===== config.mk =====
export PLATFORM = ihp-sg13g2
export DESIGN_NAME = phy_rx_multilane
export DESIGN_NICKNAME = d
export VERILOG_FILES = /design/src/rtl/phy_rx_multilane.sv
export SDC_FILE = /design/constraint.sdc
export NUM_CORES = 1
export LEC_CHECK = 0
export ABC_AREA = 1
export BUFFER_PORTS_ARGS = -buffer_cell sg13g2_buf_2
export CAP_MARGIN = 10
export CORE_MARGIN = 25
export CORE_UTILIZATION = 29
export DETAILED_ROUTE_END_ITERATION = 10
export PLACE_DENSITY = 0.45
export SETUP_SLACK_MARGIN = 0.15
export SYNTH_ARGS = -nofsm -noshare
export SYNTH_HDL_FRONTEND = slang
export SYNTH_SLANG_ARGS = --single-unit
export TNS_END_PERCENT = 1

===== constraint.sdc =====
create_clock -name clk -period 1.38 [get_ports clk]
set_input_delay 0.207 -clock clk [delete_from_list [all_inputs] [get_ports clk]]
set_output_delay 0.207 -clock clk [all_outputs]
set_load 0.05 [all_outputs]

===== src/rtl/phy_rx_multilane.sv =====
// N-lane serial receiver: per-lane comma alignment, lock qualification, byte-to-word
// packing into a small per-lane FIFO, and a round-robin unstriper merging the lanes.
//
// state  | meaning
// SEARCH | sliding the window every clk looking for a comma
// ALIGN  | byte phase fixed, counting consecutive commas at byte boundaries
// LOCKED | aligned; data bytes packed into words, commas treated as idle
module phy_rx_multilane #(
  parameter int         LANES          = 2,
  parameter int         BYTES_PER_WORD = 4,
  parameter logic [7:0] COMMA          = 8'hBC,
  parameter int         SYNC_COUNT     = 4,
  parameter int         FIFO_DEPTH     = 4
) (
  input  logic                          clk,
  input  logic                          reset,
  input  logic [LANES-1:0]              in_serial,
  output logic [LANES-1:0]              lock,
  output logic                          all_locked,
  output logic [8*BYTES_PER_WORD-1:0]   data_out,
  output logic                          valid_out,
  output logic [LANES-1:0]              overflow,
  output logic [LANES-1:0]              misalign_err
);
  localparam int WORD_W = 8 * BYTES_PER_WORD;
  localparam int BI_W   = (BYTES_PER_WORD > 1) ? $clog2(BYTES_PER_WORD) : 1;
  localparam int CC_W   = $clog2(SYNC_COUNT + 1);
  localparam int FA_W   = $clog2(FIFO_DEPTH);
  localparam int PTR_W  = (LANES > 1) ? $clog2(LANES) : 1;

  typedef enum logic [1:0] {SEARCH = 2'd0, ALIGN = 2'd1, LOCKED = 2'd2} lane_state_t;

  logic [WORD_W-1:0] head [LANES];
  logic [LANES-1:0]  nonempty;
  logic [LANES-1:0]  pop;
  logic [PTR_W-1:0]  ptr;

  assign all_locked = &lock;

  for (genvar i = 0; i < LANES; i++) begin : g_lane
    lane_state_t       state;
    logic [7:0]        win;
    logic [7:0]        win_next;
    logic [2:0]        bit_cnt;
    logic [CC_W-1:0]   comma_cnt;
    logic [BI_W-1:0]   byte_idx;
    logic [WORD_W-1:0] word_buf;
    logic [WORD_W-1:0] word_done;
    logic              push;
    logic [WORD_W-1:0] push_data;
    logic              lock_r;
    logic              misalign_r;
    logic              overflow_r;
    logic [WORD_W-1:0] mem [FIFO_DEPTH];
    logic [FA_W-1:0]   wr_ptr;
    logic [FA_W-1:0]   rd_ptr;
    logic [FA_W:0]     count;
    logic              full;
    logic              wr_en;
    logic              boundary;
    logic              is_comma;

    assign win_next = {win[6:0], in_serial[i]};
    assign boundary = (bit_cnt == 3'd7);
    assign is_comma = (win_next == COMMA);

    // Completed word as it will look once the arriving byte lands in the LSBs.
    always_comb begin
      word_done      = word_buf;
      word_done[7:0] = win_next;
    end

    always_ff @(posedge clk) begin
      if (reset) begin
        state      <= SEARCH;
        win        <= '0;
        bit_cnt    <= '0;
        comma_cnt  <= '0;
        byte_idx   <= '0;
        word_buf   <= '0;
        push       <= 1'b0;
        push_data  <= '0;
        lock_r     <= 1'b0;
        misalign_r <= 1'b0;
      end else begin
        win     <= win_next;
        bit_cnt <= bit_cnt + 3'd1;
        push    <= 1'b0;
        case (state)
          SEARCH: begin
            if (is_comma) begin
              bit_cnt   <= '0;
              comma_cnt <= CC_W'(1);
              if (SYNC_COUNT == 1) begin
                state  <= LOCKED;
                lock_r <= 1'b1;
              end else begin
                state <= ALIGN;
              end
            end
          end
          ALIGN: begin
            if (boundary) begin
              if (is_comma) begin
                comma_cnt <= comma_cnt + 1'b1;
                if (comma_cnt == CC_W'(SYNC_COUNT - 1)) begin
                  state  <= LOCKED;
                  lock_r <= 1'b1;
                end
              end else begin
                state     <= SEARCH;
                comma_cnt <= '0;
              end
            end
          end
          LOCKED: begin
            if (boundary) begin
              if (is_comma) begin
                // A comma inside a word breaks it; the partial word is thrown away.
                if (byte_idx != '0) begin
                  misalign_r <= 1'b1;
                  byte_idx   <= '0;
                end
              end else begin
                for (int b = 0; b < BYTES_PER_WORD; b++) begin
                  if (byte_idx == BI_W'(b)) word_buf[WORD_W-8-8*b +: 8] <= win_next;
                end
                if (byte_idx == BI_W'(BYTES_PER_WORD - 1)) begin
                  push      <= 1'b1;
                  push_data <= word_done;
                  byte_idx  <= '0;
                end else begin
                  byte_idx <= byte_idx + 1'b1;
                end
              end
            end
          end
          default: state <= SEARCH;
        endcase
      end
    end

    assign full        = (count == (FA_W+1)'(FIFO_DEPTH));
    assign nonempty[i] = (count != '0);
    assign head[i]     = mem[rd_ptr];
    assign pop[i]      = all_locked && (ptr == PTR_W'(i)) && nonempty[i];
    // A pop in the same cycle frees the slot, so a full FIFO still accepts the push.
    assign wr_en       = push && (!full || pop[i]);

    always_ff @(posedge clk) begin
      if (reset) begin
        wr_ptr     <= '0;
        rd_ptr     <= '0;
        count      <= '0;
        overflow_r <= 1'b0;
      end else begin
        if (wr_en) wr_ptr <= wr_ptr + 1'b1;
        if (push && !wr_en) overflow_r <= 1'b1;
        if (pop[i]) rd_ptr <= rd_ptr + 1'b1;
        if (wr_en && !pop[i]) count <= count + 1'b1;
        else if (!wr_en && pop[i]) count <= count - 1'b1;
      end
    end

    always_ff @(posedge clk) begin
      if (wr_en) mem[wr_ptr] <= push_data;
    end

    assign lock[i]         = lock_r;
    assign overflow[i]     = overflow_r;
    assign misalign_err[i] = misalign_r;
  end

  // Strict round robin: the pointer waits on its lane and never skips it.
  always_ff @(posedge clk) begin
    if (reset) begin
      ptr       <= '0;
      valid_out <= 1'b0;
      data_out  <= '0;
    end else begin
      valid_out <= 1'b0;
      if (all_locked && nonempty[ptr]) begin
        data_out  <= head[ptr];
        valid_out <= 1'b1;
        ptr       <= (ptr == PTR_W'(LANES - 1)) ? '0 : ptr + 1'b1;
      end
    end
  end

endmodule


Word-level counts from Yosys, hierarchy flattened:

Memories as Yosys holds them, arrays and structs flattened. A register that Yosys moved wholly into a read port is not among the register bits.
Index checks and enable logic that the tools add are counted.

* bits in registers: 202
* bits in writable memories: 256
* input bits: 4
* output and inout bits: 40
* logic and storage cells: 191
* memories: 2

* $add $sub $neg: 15
* magnitude comparators: 2
* equal/unequal tests: 26
* muxes and demuxes: 49
* bitwise operators: 8
* reductions and logical operators: 54

Memory list
* g_lane[0].mem: words 4, bits a word 32, rd ports 1, clocked after memory_dff 1, write ports 1, RTL line 54 `logic [WORD_W-1:0] mem [FIFO_DEPTH];`
* g_lane[1].mem: words 4, bits a word 32, rd ports 1, clocked after memory_dff 1, write ports 1, RTL line 54

Operator list (number)
* two-way mux 32 bit: 3
* AND reduction 4 bit: 14
* two-way mux 3 bit: 14
* two-way mux 2 bit: 18
* adder 3 x 1 -> 3 bit, second input constant: 6
* equality test 8 bit, second input constant: 2
* logical AND 1 bit: 13
* adder 2 x 1 -> 2 bit, second input constant: 6
* equality test 2 bit, second input constant: 6
* equality test 3 bit, second input constant: 4
* one-hot mux 2 bit (3 select lines): 2
* one-hot mux 3 bit (2 select lines): 2
* AND reduction 3 bit: 4
* nonzero test 2 bit: 6
* two-way mux 1 bit: 10
* equality test 2 x 1 -> 1 bit, second input constant: 4
* zero test 2 bit: 4
* != test 2 bit, second input constant: 4
* OR reduction 4 bit: 2
* inverter 1 bit: 7
* equality test 3 x 2 -> 1 bit, second input constant: 2
* zero test 1 bit: 6
* != test 3 bit, second input constant: 2
* nonzero test 3 bit: 2
* other kinds (8): 11

Logic depth before layout (Yosys ltp):

Gate-level depths: netlist of run 1.

* word-level depth: 9
* mapped depth: 14
* depth with buffers taken out: 11

Least setup slack after synthesis of run 1:

No wires, ideal clock.

* kind: register -> register
* start point: register g_lane[0].lock_r
* end point: memory g_lane[1].mem[1][11] (netlist name)
* setup time: 0.127 ns
* arrival: 1.136 ns
* data required time: 1.253 ns
* slack: 0.117 ns
* stages on the path, launching flop included: 11
* buffers on the path: 3
* period minus slack after synthesis: 1.263 ns
* cells stage by stage: dfrbpq_1 -> nand2_1 -> inv_1 -> nand2_2 -> a21oi_2 -> and2_1 -> buf_4 -> nand2_2 -> buf_8 -> buf_4 -> o21ai_1

* word-level cells in the longest chain between the ends: 7

RTL lines
* from (decl): RTL line 51 `logic lock_r;`
* from (signal assigned): RTL line 83 `lock_r <= 1'b0;`
* from (signal assigned): RTL line 96 `lock_r <= 1'b1;`
* from (signal assigned): RTL line 108 `lock_r <= 1'b1;`
* AND reduction 2 bit: RTL line 38 `assign all_locked = &lock;`
* via all_locked: RTL line 19 `output logic all_locked,`
* logical AND 1 bit (2 in a row): RTL line 146 `assign pop[i] = all_locked && (ptr == PTR_W'(i)) && nonempty[i];`
* logical OR 1 bit: RTL line 148 `assign wr_en = push && (!full || pop[i]);`
* logical AND 1 bit: RTL line 148
* two-way mux 1 bit: RTL line 166 `if (wr_en) mem[wr_ptr] <= push_data;`
* two-way mux 1 bit (implied by the code): RTL line 166
* to (decl): RTL line 54

The timed path passes the listed nets, and every way through them passes these cells.

Worst setup path after layout of run 1:

* start point: register ptr
* end point: memory g_lane[0].mem[2][4] (netlist name)

* word-level cells in the longest chain between the ends: 7

RTL lines
* from (decl): RTL line 36 `logic [PTR_W-1:0] ptr;`
* from (signal assigned): RTL line 185 `ptr <= (ptr == PTR_W'(LANES - 1)) ? '0 : ptr + 1'b1;`
* inverter 1 bit: RTL line 146
* logical AND 1 bit (2 in a row): RTL line 146
* logical OR 1 bit: RTL line 148
* logical AND 1 bit: RTL line 148
* two-way mux 1 bit: RTL line 166
* two-way mux 1 bit (implied by the code): RTL line 166
* to (decl): RTL line 54

Every way passes these cells.

==> results of run 1 <==
==> layer usage <==
metal | global-route usage | up-vias | share of wire
Metal5 | 0 | - | 0.00015
Metal4 | 0.000389 | 4 | 0.0089
Metal3 | 0.107 | 110 | 0.49
Metal2 | 0.134 | 7179 | 0.51
Metal1 | - | 9079 | -
==> where the power goes <==
part	switching, uW	internal (uW)	total [uW]
sequential	14.5	18200	18200
clock	4230	8520	12800
combinational	265	60.1	325
total	4510	26800	31300
==> cells in the mapped netlist <==
master,n
a21oi_1,189
a21oi_2,2
a22oi_1,6
and2_1,3
and3_1,2
buf_1,70
buf_16,1
buf_2,27
buf_4,54
buf_8,32
dfrbpq_1,462
inv_1,217
inv_2,8
inv_4,4
nand2_1,369
nand2_2,11
nand2b_1,62
nand2b_2,2
nand3_1,122
nand3b_1,3
nand4_1,2
nor2_1,127
nor2_2,9
nor2b_1,17
nor2b_2,2
nor3_1,26
nor3_2,2
nor4_1,4
o21ai_1,489
tiehi,1
xnor2_1,3
==> metrics by stage <==
stage	hold WS, ns	power (uW)
final	0.0822	31300
after global routing	0.0299	32100
after CTS	0.0318	31500
after detailed placement	0.264	18600
after global placement	0.264	18600
after floorplan	0.251	18600
==> final cells by class <==
type,instances,area (sq um)
Clock inverter,1,7.26
Timing Repair Buffer,417,4590
Inverter,229,1290
Tie cell,462,3350
Clock buffer,81,3670
Fill cell,8509,84200
Multi-Input combinational cell,1452,12500
Sequential cell,462,22700
==> critical path: stages (launching register included) <==
cell and delay, ns:
dfrbpq_2 0.20, inv_4 0.03, nand3_1 0.09, buf_2 0.10
nand2_2 0.04, nand2_2 0.08, nor2_2 0.11, nand2_2 0.13
buf_1 0.10, buf_4 0.10, buf_8 0.08, o21ai_1 0.10
==> sequential cells by signal (all words and copies together), names as in the netlist, named ones only <==
signal,count
g_lane.mem,256
g_lane.push_data,64
g_lane.word_buf,48
data_out,32
g_lane.win,14
g_lane.bit_cnt,6
g_lane.comma_cnt,6
g_lane.count,6
g_lane.byte_idx,4
g_lane.rd_ptr,4
g_lane.state,4
g_lane.wr_ptr,4
g_lane.lock_r,2
g_lane.misalign_r,2
g_lane.overflow_r,2
g_lane.push,2
ptr,1
valid_out,1
==> timing repair <==
| action | 4_1_cts | 5_1_grt |
|---|---|---|
| setup buffers | 8 | 27 |
| endpoints found under the setup margin | 285 | 387 |
| resized for setup | 24 | 51 |
| pin swaps | 8 | 14 |
| endpoints found under the hold margin | 0 | 0 |
==> final timing paths <==
check	start	to	slack, ns	depth (start not counted)
setup / recovery	ptr$_SDFFE_PP0P_	g_lane[0].mem[2][4]$_DFFE_PP_	0.09	11
hold / removal	in_serial[1]	g_lane[1].win[0]$_SDFF_PP0_	0.08	3
setup reg to reg	ptr$_SDFFE_PP0P_	g_lane[0].mem[2][4]$_DFFE_PP_	0.09	11
hold reg to reg	g_lane[0].mem[1][8]$_DFFE_PP_	g_lane[0].mem[1][8]$_DFFE_PP_	0.28	2
==> kinds of logic after synthesis <==
logic type | after synthesis | synth area share
DFF | 462 | 0.585
other | 1 | 0.000188
and+or+nand+nor | 763 | 0.158
buffers and inverters | 413 | 0.0936
AOI/OAI and AO/OA | 686 | 0.162
xor gates and xnor gates | 3 | 0.00113
==> out/results.ini, run 1 <==
[setup_path]
cp_data_arrival_time_ns=1.49
crit_type=flip-flop to flip-flop
required_ns=1.58
critPathLaunchType=flip-flop
crit_fanout=8
cp-end-kind=flip-flop

[layout]
nets=3103
n_antenna_cell=0
utilization=0.363
layout-drive-gt1-share=0.127
fin_area_sq_um=48100
final_common_cell=o21ai_1
final_cells=3104
final_cell_mix=o21ai_1 (489), tiehi (462), dfrbpq_1 (450)
syn2layout_area_growth_pct=24.3

[sta]
setup_viol=0
min_period_ns=1.29
hold_viol=0
maxSlewHeadroom=0.898
fin_worst_skew_ns=0.0180
slew_viol_final=0
grt_setup_unrepaired=true
clock.fmax_mhz=776
setup_tns_ns=0
drv_fanout=1
worst_slack_ns=0.0912
tightest_slew_ns=0.256
finalCritPeriodShare=0.934

[synth]
synth_cell_types=31
ys_seq_area_frac=0.585
ys_top_cells_by_area=dfrbpq_1 (59%), o21ai_1 (11%), nand2_1 (6.9%)
synth_seq_cells=462
avgSynthCellArea_sq_um=16.6
syn-cell-area_sq_um=38700
synth_top_area_cell=dfrbpq_1
synth_warnings=1
synth.top_cell.area_share=0.585
syn_inst=2328

[placement]
globalplace.congestion=0.482
place_hpwl_mm=61.6
place_area_sq_um=43700
place_inst=2987
io_buffers=43
post-place-ws_ns=0.00184

[global_routing]
grt_pass1_vias=17200
grt_pass1_wl_mm=120
grt_max_degree=17
antenna_found_initial=0
grt_overflow=0
grt_use_total=0.0600

[clocking]
path_clk_slew_ns=0.03
htreeDepth=4
cts_root_buf=buf_16
cts_buffer_depth=3
clkSinkCount=462
cts_tree=built
cts_hold_buf=0
cts_buffers=75
clk_latency_ns=0.34

[routing]
first_pass_iters=4
metal2_length_mm=39.9
drt_first_iter_violations=562
wl_per_cell_um=25.4
ant_nets=0
avgViaCountPerCell=5.27
wl_metal4_um=701
via_count=16400
wl_metal3_mm=38.3
drc=0
drt-total-wl_mm=79.0

[outcome]
violations=fanout limit
status=complete, but fails checks

[floorplanning]
tap_cells=0
die_x_um=415
pin_count=44
die_height_um=415
rows=96
start_util=0.292
dieArea_sq_um=172000
core_area_sq_um=132000

[power]
power_density_nw_per_um2=651
vdd_drop_max_uv=19700
leakage_uw=5.49

[flow_run]
drv_cap=0

[hold_path]
hp-class=input pin to flip-flop

No activity file was read; power rests on OpenSTA's default activity.
==> run 2: changes to the inputs <==
CORE_ASPECT_RATIO = 1.2   (was not set)
CTS_BUF_LIST = sg13g2_buf_8   (was not set)
==> out/results.ini, run 2 (synthesized netlist as in run 1, its figures left out) <==
[power]
swShare=0.145  ; +0.000753
seqPwrFrac=0.688  ; +0.106
p_clk_frac=0.299  ; -0.109
power_density_nw_per_um2=574  ; -12%
internal-power_uw=22500  ; -16%
p_comb_frac=0.013  ; +0.003
leakage_uw=5.55  ; +1.2%
vdd_drop_max_uv=14500  ; -26%
p_sw_uw=3820  ; -15%
total_power_uw=26400  ; -16%

[sta]
tightest_slew_ns=0.241  ; -0.0152 ns
setup_tns_ns=0  ; unchanged
fin_worst_skew_ns=0.0177  ; -0.000287 ns
grt_setup_unrepaired=true
maxSlewHeadroom=0.904  ; +0.00607
hold_ws_ns=0.163  ; +0.0810 ns
finalCritPeriodShare=0.918  ; -0.0159
setup_viol=0  ; unchanged
hold_viol=0  ; unchanged
min_period_ns=1.27  ; -0.0220 ns
clock.fmax_mhz=789  ; +1.7%
drv_fanout=1  ; unchanged
slew_viol_final=0  ; unchanged

[floorplanning]
die_x_um=383  ; -7.7%
rows=105  ; +9.4%
pin_count=44  ; unchanged
start_util=0.293  ; +0.000398
tap_cells=0  ; unchanged
die_height_um=450  ; +8.4%
core_area_sq_um=132000  ; -0.14%
dieArea_sq_um=173000  ; about the same

[layout]
reg_top3=g_lane.mem: 256 flops, g_lane.push_data: 64 flops, g_lane.word_buf: 48 flops
fin_area_sq_um=46000  ; -4.4%
final_common_cell=o21ai_1
utilization=0.348  ; -0.0154
largest_reg_flops=256  ; unchanged
nets=3069  ; -1.1%
layout-drive-gt1-share=0.118  ; -0.00877
top_register=g_lane.mem
syn2layout_area_growth_pct=18.8
final_cell_mix=o21ai_1 (489), tiehi (462), dfrbpq_1 (455)
n_antenna_cell=0  ; unchanged

[outcome]
status=complete, but fails checks
violations=fanout limit

[global_routing]
antenna_found_initial=0  ; unchanged
grt_max_degree=17  ; unchanged
grt_use_total=0.0572  ; -0.00275
grt_overflow=0  ; unchanged
grt_pass1_wl_mm=116  ; -3.5%
grt_pass1_vias=16900  ; -2.3%

[setup_path]
crit_type=flip-flop to flip-flop
path_cells=nand2_2, inv_2, nand2_2, nor2_2, buf_2, inv_2, nor2_2, nand2b_1, buf_8, buf_16, buf_8, buf_1, a21oi_1
max_stage_delay_ns=0.19  ; about the same
cp-end-kind=flip-flop
cp_data_arrival_time_ns=1.51  ; +0.02 ns
crit_slowest_cell=dfrbpq_2
crit_fanout=8  ; unchanged
critPathLaunchType=flip-flop
required_ns=1.63  ; +0.05 ns

[clocking]
clkSinkCount=462  ; unchanged
htreeDepth=4  ; unchanged
cts_tree=built
cts_root_buf=buf_8
cts_buffers=76  ; +1.3%
clk_latency_ns=0.38  ; +0.04 ns
path_clk_slew_ns=0.03  ; about the same
cts_buffer_depth=3  ; unchanged

[routing]
via_count=16400  ; +0.34%
drt-total-wl_mm=75.7  ; -4.1%
wl_per_cell_um=24.6  ; -3.1%
avgViaCountPerCell=5.35  ; +1.4%
first_pass_iters=5  ; +1
drc=0  ; unchanged
ant_nets=0  ; unchanged
drt_first_iter_violations=801  ; +43%

[placement]
place_hpwl_mm=59.0  ; -4.2%
io_buffers=43  ; unchanged
globalplace.congestion=0.465  ; -3.5%
place_area_sq_um=43300  ; -1.0%

[hold_path]
hp-class=input pin to flip-flop

[flow_run]
drv_cap=0  ; unchanged

run 2: critical path, delay by kind of cell, from the launching register on:
kind / cells / cell delay [ns]
simple gates: 5 / 0.33
compound gates: 1 / 0.08
buf+inv: 7 / 0.53
flops: 1 / 0.19
run 2: final cells by class:
type,count,area (sq um)
inverters,229,1290
fillers,8617,86100
clock buffers,81,1910
flip-flops and latches,462,22600
multi-input cells,1452,12500
tie cells,462,3350
repair buffers,382,4240
clock inverters,4,36.3
run 2: final timing paths:
kind / from / end / slack, ns / cells past startpoint
max: g_lane[1].bit_cnt[0]$_SDFF_PP0_ / g_lane[1].push_data[21]$_SDFFE_PP0P_ / 0.11 / 13
min: in_serial[0] / g_lane[0].push_data[0]$_SDFFE_PP0P_ / 0.16 / 4
max reg2reg: g_lane[1].bit_cnt[0]$_SDFF_PP0_ / g_lane[1].push_data[21]$_SDFFE_PP0P_ / 0.11 / 13
min reg2reg: g_lane[1].comma_cnt[1]$_SDFFE_PP0P_ / g_lane[1].comma_cnt[1]$_SDFFE_PP0P_ / 0.28 / 2
run 2: repair_timing:
item,CTS,global route
pin swaps,8,15
setup buffers,11,13
gates resized for setup,36,51
hold buffers,0,0
hold endpoints to repair,0,0
setup endpoints to repair,367,395
run 2: power by group through the flow:
| stage | clock network [uW] | registers [uW] | logic (uW) |
|---|---|---|---|
| after floorplan | 0 | 18300 | 240 |
| after global placement | 0 | 18300 | 322 |
| after detailed placement | 0 | 18300 | 323 |
| after CTS | 8090 | 18100 | 325 |
| after global routing | 8610 | 18100 | 409 |
| final | 7880 | 18100 | 348 |
run 2: per-stage QoR:
stage	cells	setup slack, ns
floorplan	2789	0.202
global placement	2963	-0.133
detailed placement	2963	-0.128
CTS	3059	0.0820
global route	3072	0.0206
finish	3072	0.113
run 2: per-layer routing:
layer / global-route usage / wire length, um
Metal2: 0.147 / 43600
Metal5: 0 / 0
Metal3: 0.0874 / 31000
Metal4: 0 / 1100
==> run 3: changes to the inputs <==
PLACE_DENSITY = 0.51   (was 0.45)
==> out/results.ini, run 3 (synthesized netlist as in run 1, its figures left out) <==
[floorplanning]
rows=105  ; unchanged
tap_cells=0  ; unchanged
die_x_um=383  ; unchanged
core_area_sq_um=132000  ; unchanged
start_util=0.293  ; unchanged
die_height_um=450  ; unchanged
pin_count=44  ; unchanged
dieArea_sq_um=173000  ; unchanged

[outcome]
violations=fanout limit
status=complete, but fails checks

[routing]
ant_nets=0  ; unchanged
avgViaCountPerCell=5.31  ; -0.66%
via_count=16300  ; -0.57%
drt-total-wl_mm=75.1  ; -0.78%
wl_per_cell_um=24.4  ; -0.88%
drc=0  ; unchanged
first_pass_iters=4  ; -1
drt_first_iter_violations=713  ; -11%

[layout]
n_antenna_cell=0  ; unchanged
final_common_cell=o21ai_1
top_register=g_lane.mem
syn2layout_area_growth_pct=18.6
reg_top3=g_lane.mem: 256 flops, g_lane.push_data: 64 flops, g_lane.word_buf: 48 flops
largest_reg_flops=256  ; unchanged
utilization=0.347  ; -0.000742
final_cell_mix=o21ai_1 (489), tiehi (462), dfrbpq_1 (449)
nets=3074  ; +0.16%
fin_area_sq_um=45900  ; -0.21%
layout-drive-gt1-share=0.117  ; -0.00174
fill_cells=8631  ; +0.16%

[sta]
drv_fanout=1  ; unchanged
tightest_slew_ns=0.256  ; +0.0157 ns
min_period_ns=1.35  ; +0.0803 ns
slew_viol_final=0  ; unchanged
worst_slack_ns=0.0329  ; -0.0803 ns
clock.fmax_mhz=742  ; -6.0%
setup_viol=0  ; unchanged
hold_ws_ns=0.0792  ; -0.0840 ns
maxSlewHeadroom=0.898  ; -0.00626
grt_setup_unrepaired=true
fin_worst_skew_ns=0.00874  ; -0.00893 ns
hold_viol=0  ; unchanged
finalCritPeriodShare=0.976  ; +0.0582
setup_tns_ns=0  ; unchanged

[clocking]
path_clk_slew_ns=0.03  ; about the same
cts_root_buf=buf_8
clk_latency_ns=0.35  ; -0.03 ns
htreeDepth=4  ; unchanged
cts_buffer_depth=3  ; unchanged
cts_hold_buf=0  ; unchanged
cts_buffers=75  ; -1.3%
cts_tree=built
clkSinkCount=462  ; unchanged

[flow_run]
drv_cap=0  ; unchanged

[hold_path]
hp-class=input pin to flip-flop

[setup_path]
path_cells=nand3_1, nor2_2, buf_1, buf_1, buf_2, buf_2, buf_1, buf_1, buf_1, buf_2, nand3b_1, a21oi_1
crit_fanout=2  ; -6
crit_buf_inv=8  ; +1
max_stage_delay_ns=0.19  ; about the same
crit_type=flip-flop to flip-flop
crit_slowest_cell=dfrbpq_2
cp-end-kind=flip-flop
cp_common_cell=buf_1
cp_data_arrival_time_ns=1.57  ; +0.06 ns
required_ns=1.60  ; -0.03 ns
cp_top_family=buffers and inverters
critPathLaunchType=flip-flop

[power]
p_comb_frac=0.012  ; about the same
swShare=0.142  ; -0.00256
internal-power_uw=22500  ; -0.13%
p_sw_uw=3740  ; -2.2%
seqPwrFrac=0.691  ; +0.003
vdd_drop_max_uv=19500  ; +34%
p_clk_frac=0.296  ; -0.003
power_density_nw_per_um2=573  ; -0.22%
leakage_uw=5.55  ; about the same

[placement]
globalplace.congestion=0.487  ; +4.7%
place_hpwl_mm=58.2  ; -1.2%
post-place-ws_ns=-0.0582  ; +0.0701 ns
io_buffers=43  ; unchanged
place_area_sq_um=43300  ; about the same

[global_routing]
grt_overflow=0  ; unchanged
grt_pass1_vias=16800  ; -0.45%
grt_pass1_wl_mm=114  ; -1.0%
grt_max_degree=17  ; unchanged
antenna_found_initial=0  ; unchanged
grt_use_total=0.0565  ; -0.000778

[run 3: power groups by stage]
stage | registers, uW | logic (uW) | clock network, uW
after floorplan | 18300 | 240 | 0
after global placement | 18300 | 305 | 0
after detailed placement | 18300 | 305 | 0
after CTS | 18100 | 309 | 7970
after global routing | 18100 | 381 | 8510
final | 18200 | 324 | 7790
[run 3: repair_timing]
action                                  4_1_cts  5_1_grt
gates resized for setup                      26       42
setup buffers                                17       19
pin swaps                                     9       21
endpoints found under the setup margin      328      364
[run 3: per-layer routing]
metal | routed length [um] | GRT usage
Metal2 | 40400 | 0.137
Metal3 | 33600 | 0.0928
Metal4 | 1130 | 0
Metal5 | 0 | 0
[run 3: worst register-to-register path, stage by stage (launching register included)]
cell and delay [ns]:
dfrbpq_2 0.19, nand3_1 0.12, nor2_2 0.11, buf_1 0.09
buf_1 0.07, buf_2 0.08, buf_2 0.07, buf_1 0.08
buf_1 0.08, buf_1 0.07, buf_2 0.08, nand3b_1 0.09
a21oi_1 0.10
[run 3: final cells by class]
cell class | instances | area [sq um] | share of cell area
clock inverters | 1 | 7.26 | 0.000158
multi-input cells | 1452 | 12500 | 0.272
clock buffers | 81 | 1910 | 0.0417
repair buffers | 388 | 4170 | 0.0909
inverters | 229 | 1290 | 0.0281
tie cells | 462 | 3350 | 0.0731
flip-flops and latches | 462 | 22700 | 0.494
[run 3: path summary, 6_finish.rpt]
path                                        start                                   to  slack (ns)  cells after the start
setup / recovery  g_lane[0].bit_cnt[0]$_SDFF_PP0_    g_lane[0].misalign_r$_SDFFE_PP0P_        0.03                     12
hold / removal                       in_serial[0]  g_lane[0].push_data[0]$_SDFFE_PP0P_        0.08                      3
setup reg to reg  g_lane[0].bit_cnt[0]$_SDFF_PP0_    g_lane[0].misalign_r$_SDFFE_PP0P_        0.03                     12
hold reg to reg    g_lane[1].mem[2][12]$_DFFE_PP_       g_lane[1].mem[2][12]$_DFFE_PP_        0.28                      2
[run 3: per-stage QoR]
stage                     total power [uW]  cells
final                                26300   3075
after global routing                 27000   3075
after CTS                            26400   3056
after detailed placement             18600   2957
after global placement               18600   2954
after floorplan                      18600   2789
